`src/rtl/cirno_pkg.sv`:
```
// Shared types and encodings for the decoder pipeline: instruction-type and
// funct constants, FSM state encoding and the raw decoded bundle.
// The bundle stores register fields at their native 2-bit width and the
// immediate at its native 6-bit width; the top zero-extends both on output.
package cirno_pkg;

  // inst_type encodings
  localparam logic [2:0] TYPE_ALU   = 3'd1;
  localparam logic [2:0] TYPE_NOBR  = 3'd2;
  localparam logic [2:0] TYPE_BRREG = 3'd3;
  localparam logic [2:0] TYPE_MOV   = 3'd4;
  localparam logic [2:0] TYPE_STORE = 3'd5;
  localparam logic [2:0] TYPE_LOAD  = 3'd6;

  // funct encodings produced by fixed-form instructions
  localparam logic [3:0] FUNCT_AND      = 4'b0011;
  localparam logic [3:0] FUNCT_SHIFT_S1 = 4'b0111;
  localparam logic [3:0] FUNCT_SHIFT_S0 = 4'b1110;
  localparam logic [3:0] FUNCT_INCR     = 4'b0101;

  // opcode field values of the generic 0ffffxxyy form
  localparam logic [3:0] OPC_STORE = 4'b1001;
  localparam logic [3:0] OPC_LOAD  = 4'b1000;
  localparam logic [3:0] OPC_MV    = 4'b0111;

  localparam int SQ_CNT_W = 4;

  typedef enum logic [1:0] {
    ST_RUN    = 2'd0,
    ST_SQUASH = 2'd1,
    ST_HALTED = 2'd2
  } state_t;

  // is_halt marks a bundle that must park the pipe once it has been taken
  typedef struct packed {
    logic [1:0] r1;
    logic [1:0] r2;
    logic [2:0] inst_type;
    logic [3:0] funct;
    logic [5:0] imm;
    logic       branch;
    logic       branchi;
    logic       reg_hi_en;
    logic       reg_lo_en;
    logic       reg_readx_en;
    logic       reg_ready_en;
    logic       reg_swap_en;
    logic       y_is_imm;
    logic       illegal;
    logic       is_halt;
  } dec_t;

endpackage

```
`src/rtl/decode_comb.sv`:
```
// Pure combinational instruction decoder (first match wins, all flags
// default to 0). Build option DECODER_ILLEGAL_TRAP_EN: when defined, the
// 00000001x encodings are flagged illegal and trap like halt; otherwise
// they decode as a plain nop.
module decode_comb
  import cirno_pkg::*;
(
  input  logic [8:0] inst,
  input  logic       cmp,
  output dec_t       dec
);

  // Priority decode of the 9-bit instruction word
  always_comb begin
    dec = '0;
    if (inst[8:6] == 3'b111) begin                // jmpi
      dec.inst_type = TYPE_NOBR;
      dec.branchi   = 1'b1;
      dec.imm       = inst[5:0];
    end else if (inst[8:6] == 3'b101) begin       // movhi
      dec.inst_type = TYPE_MOV;
      dec.reg_hi_en = 1'b1;
      dec.r1        = inst[5:4];
      dec.imm       = {2'b00, inst[3:0]};
    end else if (inst[8:6] == 3'b100) begin       // movli
      dec.inst_type = TYPE_MOV;
      dec.reg_lo_en = 1'b1;
      dec.r1        = inst[5:4];
      dec.imm       = {2'b00, inst[3:0]};
    end else if (inst[8:6] == 3'b110) begin       // andi
      dec.inst_type    = TYPE_ALU;
      dec.funct        = FUNCT_AND;
      dec.reg_readx_en = 1'b1;
      dec.y_is_imm     = 1'b1;
      dec.r1           = inst[5:4];
      dec.imm          = {2'b00, inst[3:0]};
    end else if (inst[8:6] == 3'b011) begin       // shift
      dec.inst_type    = TYPE_ALU;
      dec.funct        = inst[5] ? FUNCT_SHIFT_S1 : FUNCT_SHIFT_S0;
      dec.reg_readx_en = 1'b1;
      dec.y_is_imm     = 1'b1;
      dec.r1           = inst[4:3];
      dec.imm          = {3'b000, inst[2:0]};
    end else if (inst[8:4] == 5'b01011) begin     // beqi: only branches when cmp
      dec.inst_type = TYPE_NOBR;
      if (cmp) begin
        dec.branchi = 1'b1;
        dec.imm     = {2'b00, inst[3:0]};
      end
    end else if (inst[8:4] == 5'b00000) begin     // short-form group
      dec.inst_type = TYPE_NOBR;
      if (inst[3:0] == 4'b0000) begin             // nop
        dec.inst_type = TYPE_NOBR;
      end else if (inst[3:0] == 4'b0001) begin    // halt
        dec.is_halt = 1'b1;
      end else if (inst[3:2] == 2'b11) begin      // incr
        dec.inst_type    = TYPE_ALU;
        dec.funct        = FUNCT_INCR;
        dec.imm          = 6'd1;
        dec.y_is_imm     = 1'b1;
        dec.reg_readx_en = 1'b1;
        dec.r1           = inst[1:0];
      end else if (inst[3:2] == 2'b10) begin      // jmp
        dec.inst_type    = TYPE_BRREG;
        dec.branch       = 1'b1;
        dec.reg_readx_en = 1'b1;
        dec.r1           = inst[1:0];
      end else if (inst[3:2] == 2'b01) begin      // beq
        dec.reg_readx_en = 1'b1;
        dec.r1           = inst[1:0];
        if (cmp) begin
          dec.inst_type = TYPE_BRREG;
          dec.branch    = 1'b1;
        end
      end else begin                              // 00000001x
`ifdef DECODER_ILLEGAL_TRAP_EN
        dec.illegal = 1'b1;
        dec.is_halt = 1'b1;
`else
        dec.illegal = 1'b0;
`endif
      end
    end else begin                                // generic 0ffffxxyy
      dec.r1           = inst[3:2];
      dec.r2           = inst[1:0];
      dec.reg_readx_en = 1'b1;
      dec.reg_ready_en = 1'b1;
      case (inst[7:4])
        OPC_STORE: dec.inst_type = TYPE_STORE;
        OPC_LOAD:  dec.inst_type = TYPE_LOAD;
        OPC_MV: begin
          dec.inst_type   = TYPE_MOV;
          dec.reg_swap_en = 1'b1;
        end
        default: begin
          dec.inst_type = TYPE_ALU;
          dec.funct     = inst[7:4];
        end
      endcase
    end
  end

endmodule

```
`src/rtl/decoder_pipe.sv`:
```
// Single-stage decode pipeline: valid/ready input, one output register,
// and a RUN/SQUASH/HALTED controller. Build option DECODER_ILLEGAL_TRAP_EN
// (handled in decode_comb) makes illegal encodings trap like halt.
//
// Handshake: a transfer happens on a cycle where valid && ready are both
// high at the rising clk edge; valid, once raised, holds its payload
// stable until that transfer; ready may change freely.
module decoder_pipe
  import cirno_pkg::*;
#(
  parameter int RA_W     = 2,
  parameter int IMM_W    = 6,
  parameter int SQUASH_N = 2
) (
  input  logic              clk,
  input  logic              rst_n,
  input  logic              in_valid,
  output logic              in_ready,
  input  logic [8:0]        inst,
  input  logic              cmp,
  output logic              out_valid,
  input  logic              out_ready,
  input  logic              resume,
  output logic [RA_W-1:0]   r1,
  output logic [RA_W-1:0]   r2,
  output logic [2:0]        inst_type,
  output logic [3:0]        funct,
  output logic [IMM_W-1:0]  immediate,
  output logic              branch,
  output logic              branchi,
  output logic              reg_hi_en,
  output logic              reg_lo_en,
  output logic              reg_readx_en,
  output logic              reg_ready_en,
  output logic              reg_swap_en,
  output logic              y_is_imm,
  output logic              halted,
  output logic              illegal,
  output logic [1:0]        dbg_state
);

  state_t              state_q, state_d;
  logic [SQ_CNT_W-1:0] cnt_q, cnt_d;
  logic                out_valid_q, out_valid_d;
  dec_t                bundle_q, bundle_d;
  dec_t                dec;
  logic                accept;
  logic                halt_pending;

  decode_comb u_decode (
    .inst (inst),
    .cmp  (cmp),
    .dec  (dec)
  );

  // A halting bundle still waiting for its output handshake blocks new input,
  // so nothing slips in on the same edge the pipe parks.
  assign halt_pending = out_valid_q && bundle_q.is_halt;
  assign in_ready     = (state_q == ST_SQUASH) ||
                        ((state_q == ST_RUN) && !halt_pending &&
                         (!out_valid_q || out_ready));
  assign accept       = in_valid && in_ready;

  // Next-state, squash counter and output-register update
  always_comb begin
    state_d     = state_q;
    cnt_d       = cnt_q;
    out_valid_d = out_valid_q;
    bundle_d    = bundle_q;
    if (out_valid_q && out_ready) begin
      out_valid_d = 1'b0;
      if (bundle_q.is_halt) begin
        state_d = ST_HALTED;
      end
    end
    case (state_q)
      ST_RUN: begin
        if (accept) begin
          out_valid_d = 1'b1;
          bundle_d    = dec;
          if ((dec.branch || dec.branchi) && (SQUASH_N > 0)) begin
            state_d = ST_SQUASH;
            cnt_d   = SQ_CNT_W'(SQUASH_N);
          end
        end
      end
      ST_SQUASH: begin
        // wrong-path words are consumed and discarded, halts included
        if (accept) begin
          if (cnt_q <= SQ_CNT_W'(1)) begin
            cnt_d   = '0;
            state_d = ST_RUN;
          end else begin
            cnt_d = cnt_q - SQ_CNT_W'(1);
          end
        end
      end
      ST_HALTED: begin
        if (resume) begin
          state_d = ST_RUN;
        end
      end
      default: state_d = ST_RUN;
    endcase
  end

  // State registers with synchronous active-low reset
  always_ff @(posedge clk) begin
    if (!rst_n) begin
      state_q     <= ST_RUN;
      cnt_q       <= '0;
      out_valid_q <= 1'b0;
      bundle_q    <= '0;
    end else begin
      state_q     <= state_d;
      cnt_q       <= cnt_d;
      out_valid_q <= out_valid_d;
      bundle_q    <= bundle_d;
    end
  end

  assign out_valid    = out_valid_q;
  assign r1           = RA_W'(bundle_q.r1);
  assign r2           = RA_W'(bundle_q.r2);
  assign inst_type    = bundle_q.inst_type;
  assign funct        = bundle_q.funct;
  assign immediate    = IMM_W'(bundle_q.imm);
  assign branch       = bundle_q.branch;
  assign branchi      = bundle_q.branchi;
  assign reg_hi_en    = bundle_q.reg_hi_en;
  assign reg_lo_en    = bundle_q.reg_lo_en;
  assign reg_readx_en = bundle_q.reg_readx_en;
  assign reg_ready_en = bundle_q.reg_ready_en;
  assign reg_swap_en  = bundle_q.reg_swap_en;
  assign y_is_imm     = bundle_q.y_is_imm;
  assign illegal      = bundle_q.illegal;
  assign halted       = (state_q == ST_HALTED);
  assign dbg_state    = state_q;

endmodule

```
`config.mk`:
```
export PLATFORM = ihp-sg13g2
export DESIGN_NAME = decoder_pipe
export DESIGN_NICKNAME = d
export VERILOG_FILES = /design/src/rtl/cirno_pkg.sv /design/src/rtl/decode_comb.sv /design/src/rtl/decoder_pipe.sv
export SDC_FILE = /design/constraint.sdc
export NUM_CORES = 1
export LEC_CHECK = 0
export BUFFER_PORTS_ARGS = -buffer_cell sg13g2_buf_2
export CORE_AREA = 17 17 109 112
export CTS_CLUSTER_SIZE = 4
export DETAILED_ROUTE_END_ITERATION = 10
export DIE_AREA = 0 0 126 129
export PLACE_DENSITY = 0.71
export RECOVER_POWER = 100
export SLEW_MARGIN = 20
export SYNTH_ARGS = -nofsm -noshare
export SYNTH_HDL_FRONTEND = slang
export SYNTH_HIERARCHICAL = 1
export SYNTH_SLANG_ARGS = --single-unit
export TNS_END_PERCENT = 50
```
`constraint.sdc`:
```
create_clock -name clk -period 2.95 [get_ports clk]
set_clock_uncertainty 0.1 [all_clocks]
set_input_delay 0.4425 -clock clk [delete_from_list [all_inputs] [get_ports clk]]
set_output_delay 0.4425 -clock clk [all_outputs]
set_load 0.01 [all_outputs]
```
# Word level (Yosys, flattened, before mapping)
# Cells that the tools add are included.
dict set report op_classes {
  add_sub_neg 1
  mul 0
  n_div 0
  order_cmp 1
  n_eq_ne 18
  shift 0
  mux 108
  bitwise 0
  reduce_logical 17
}
# op count
set op_table {}
lappend op_table {{14-bit two-way mux} 9}
lappend op_table {{2-bit two-way mux} 32}
lappend op_table {{4-bit two-way mux} 13}
lappend op_table {{6-bit two-way mux} 6}
lappend op_table {{1-bit two-way mux} 28}
lappend op_table {{3-bit two-way mux} 9}
lappend op_table {{13-bit two-way mux} 2}
lappend op_table {{7-bit two-way mux} 3}
lappend op_table {{3-bit equality test, second input constant} 4}
lappend op_table {{11-bit two-way mux} 1}
lappend op_table {{9-bit two-way mux} 1}
lappend op_table {{3-bit case mux with 3 select lines} 1}
lappend op_table {{4-bit equality test, second input constant} 2}
lappend op_table {{8-bit two-way mux} 1}
lappend op_table {{4-bit case mux with 2 select lines} 1}
lappend op_table {{2-bit equality test, second input constant} 3}
lappend op_table {{2-bit case mux with 3 select lines} 1}
lappend op_table {{5-bit by 4-bit equality test with 1-bit output, second input constant} 1}
lappend op_table {{1-bit logical AND} 5}
lappend op_table {{5-bit zero test} 1}
lappend op_table {{2-bit by 1-bit equality test with 1-bit output, second input constant} 2}
lappend op_table {{4-bit by 1-bit equality test with 1-bit output, second input constant} 1}
lappend op_table {{4-bit by 3-bit equality test with 1-bit output, second input constant} 1}
lappend op_table {{4-bit by 1-bit <= comparator with 1-bit output, second input constant} 1}
lappend op_table {{other kinds (12)} 16}
dict set report totals {
  ff_bits 34
  latchBits 0
  ram_bits 0
  rom_bits 0
  inputBits 15
  output_inout_bits 31
  wordCells 163
  memories 0
}

# Longest topological paths before layout
dict set report depth {
  ltp_word 25
  ltp_mapped 9
}

# Hierarchy
# The synthesis kept the hierarchy.
# mod n_inst cells_each area_each_um2 seq_area_each_um2
set by_module_without_submodules {}
lappend by_module_without_submodules {decoder_pipe 1 193 3128.0 1665.6}
lappend by_module_without_submodules {decode_comb 1 105 966.9 0.0}

# Worst setup path after synthesis
# No wires, ideal clock.
dict set report synth_path {
  path_type {in2reg}
  start {in inst[5]}
  end {reg cnt_q[2]}
  setup_time_ps 119
  arrival_time_ps 1463
  t_required_ps 2731
  setup_slack_ps 1268
  cell_stages 8
  path_buffers 1
  cell_sequence {buf_8 nor4_2 nand2_2 a21oi_1 nor2_1 a221oi_1 a21oi_1 a21o_1}
}
# element line
set synth_rtl {}
lappend synth_rtl {{start, declared} decoder_pipe.sv:19} ;# input logic [8:0] inst,
lappend synth_rtl {{end signal, assigned} decoder_pipe.sv:116} ;# cnt_q <= cnt_d;
lappend synth_rtl {{end, declared} decoder_pipe.sv:43} ;# logic [SQ_CNT_W-1:0] cnt_q, cnt_d;

==> results.sh <==
export IMPL_worstHoldPathType="reg2reg"
export IMPL_cts_hold_fix_buffers=0
export IMPL_tritoncts_num_buffers=9
export IMPL_finalSetupViolCount=0
export IMPL_rsz_0062_raised_after_global_routing="false"
export IMPL_die_height_um=129
export IMPL_slew_limit_headroom=0.791
export IMPL_power_density_nw_per_um2=214
export IMPL_leading_cell_types_by_total_area_after_synthesis="sg13g2_dfrbpq_1 (41%), sg13g2_a21oi_1 (10%), sg13g2_o21ai_1 (9.7%)"
export IMPL_layout_cell_share_with_drive_strength_beyond_1=0.0660
export IMPL_cell_area_after_technology_mapping_um2=4100
export IMPL_min_period_ns=2.01
export IMPL_synthFlopType="sg13g2_dfrbpq_1"
export IMPL_number_of_global_route_vias_before_repair=2162
export IMPL_worst_setup_path_type="in2reg"
export IMPL_antennaDiodeCount=0
export IMPL_timing_critical_path_slowest_stage_cell="sg13g2_nor4_1"
export IMPL_first_pass_iters=4
export IMPL_die_w_um=126
export IMPL_worst_endpoint_arrival_ns=2.02
export IMPL_synth_sequential_area_ratio=0.407
export IMPL_mean_area_per_synthesized_cell_um2=13.7
export IMPL_setup_ws_pre_cts_ns=0.928
export IMPL_syn2layout_area_growth_pct=13.4
export IMPL_fanout_violations=0
export IMPL_detail_route_iter0_violations=192
export IMPL_routed_wirelength_um=8020
export IMPL_pin_count_of_the_biggest_net_entering_global_routing=9
export IMPL_number_of_design_rule_violations_left_after_detail_routing=0
export IMPL_fp_dieArea_um2=16300
export IMPL_cts_resized_gates=0
export IMPL_clock_fmax_mhz=498
export IMPL_finalMaxSlewViolations=0
export IMPL_fin_ws_ns=0.942
export IMPL_detail_route_wl_per_cell_um=21.2
export IMPL_synth_largest_area_cell="sg13g2_dfrbpq_1"
export IMPL_grt_pass1_wl_um=12800
export IMPL_outcome="finished clean"
export IMPL_yosysWarnings=4
export IMPL_nets=390
export IMPL_top_area_cell_type_share_of_the_netlist_area=0.407
export IMPL_root_buffer="sg13g2_buf_4"
export IMPL_synth_cell_type_count=33
export IMPL_timing_critical_path_required_ns=2.96
export IMPL_grt_antenna_before_repair=0
export IMPL_floorplan_rows=24
export IMPL_cts_setup_buffers=0
export IMPL_ys_top_cells_by_count="sg13g2_a21oi_1 (46), sg13g2_o21ai_1 (44), sg13g2_dfrbpq_1 (34)"
export IMPL_worst_slew_pin_transition_ns=0.524
export IMPL_final_hold_fails=0
export IMPL_port_buffers=45
export IMPL_cts_num_sinks=34
export IMPL_effective_utilization_at_floorplan=0.492
export IMPL_worstSetupEndpointType="flip-flop"
export IMPL_post_route_non_filler_standard_cell_count=379
export IMPL_io_pins=46
export IMPL_startpoint_type="primary input"
export IMPL_coreArea_um2=8320
export IMPL_cts_tree="built"
export IMPL_netlist_instances=298
export IMPL_globalRoute_totalOverflow=0
export IMPL_tapcell_inserted=0
export IMPL_inst_count_dp=364
export IMPL_timing_max_cap_violations=0
export IMPL_vias=2189
export IMPL_cpPeakStageDelay_ns=0.44
export IMPL_tns_ns=0
export IMPL_ys_ff_latch=34
export IMPL_worst_setup_hold_path_clk_slew_ns=0.04
export IMPL_globalplace_congestion=0.488
export IMPL_h_tree_depth=3
export IMPL_cts_path_max_buffers=2
export IMPL_ff2ff_setup_slack_ns=1.60
export IMPL_ant_nets=0
export IMPL_worstPathMaxFanout=8
export IMPL_list_of_cells_traversed_by_the_critical_path="buf_1 -> buf_1 -> nor4_1 -> nand2_2 -> a21oi_1 -> nor2_1 -> a221oi_1 -> a21oi_1 -> a21o_1"
export IMPL_insertion_delay_ns=0.22
export IMPL_fin_crit_sh=0.681
export IMPL_yosys_cell_count_top_type="sg13g2_a21oi_1"
export IMPL_p_leak_nw=242
export IMPL_via_per_inst=5.78
export IMPL_worst_vdd_rail_ir_drop_uv=2030
export IMPL_track_usage=0.0718
export IMPL_place_hpwl_um=6440
## registers in the layout, summed over array words and instances (netlist names), 2 cells and up
signal     count
cnt_q          4
dbg_state      2
funct          4
immediate      6
inst_type      3
r1             2
r2             2
## critical path, delay by kind of cell
family | cells | cell delay, ns
compound gates | 4 | 0.66
simple gates | 3 | 0.70
buf+inv | 2 | 0.21
## cells by family (layout without fill, tap and decap cells)
family          count (synthesis)  in the layout  synth area share
xor+xnor                        1              1           0.00354
compound gates                102            102             0.236
mux                             2              2           0.00886
flops                          34             34             0.407
simple gates                  104            104             0.229
buf+inv                        53            101             0.112
other cells                     2             35           0.00354
## routing by layer
layer | GRT usage | vias up | routed length (µm)
Metal4 | 0 | 0 | 336
Metal3 | 0.117 | 58 | 3780
Metal2 | 0.177 | 965 | 3910
Metal5 | 0 | - | 0
Metal1 | - | 1166 | -
## final timing paths
check,start,cells after the start,to
worst max-delay path,inst[4],9,cnt_q[2]$_SDFFE_PN0P_
worst min-delay path,cnt_q[3]$_SDFFE_PN0P_,2,cnt_q[3]$_SDFFE_PN0P_
worst max register to register,dbg_state[1]$_SDFF_PN0_,6,inst_type[1]$_SDFFE_PN0P_
worst min register to register,cnt_q[3]$_SDFFE_PN0P_,2,cnt_q[3]$_SDFFE_PN0P_
## placed cells by master, fill, tap and decap left out, types with 12 or more instances in the layout
| cell type | count |
|---|---|
| sg13g2_a21oi_1 | 47 |
| sg13g2_buf_1 | 63 |
| sg13g2_buf_2 | 12 |
| sg13g2_dfrbpq_1 | 34 |
| sg13g2_inv_1 | 17 |
| sg13g2_nand2_1 | 18 |
| sg13g2_nand3_1 | 32 |
| sg13g2_nor2_1 | 16 |
| sg13g2_o21ai_1 | 44 |
| sg13g2_tiehi | 34 |
## layout make-up
class / instances / area (µm²)
inverter: 11 / 59.9
clock inverter: 6 / 32.7
tie: 35 / 254
multi-input combinational: 209 / 1940
sequential: 34 / 1670
fill: 506 / 3670
timing repair buffer: 75 / 566
clock buffer: 9 / 131
## stage by stage
step           instance area [µm²]  power [W]  hold WS [ns]   util
3_3_place_gp                  4560   0.000773         0.175  0.548
5_1_grt                       4640    0.00103         0.216  0.558
4_1_cts                       4720    0.00100         0.199  0.568
6_report                      4640   0.000993         0.196  0.558
3_5_place_dp                  4560   0.000774         0.188  0.548
2_1_floorplan                 4330   0.000742         0.159      -
## where the power goes
part | total (W) | switching (W) | internal (W)
Combinational | 0.000113 | 0.0000736 | 0.0000389
Sequential | 0.000650 | 0.00000600 | 0.000644
Clock | 0.000231 | 0.000113 | 0.000118
Total | 0.000993 | 0.000193 | 0.000800
No activity file was read; power rests on OpenSTA's default activity.
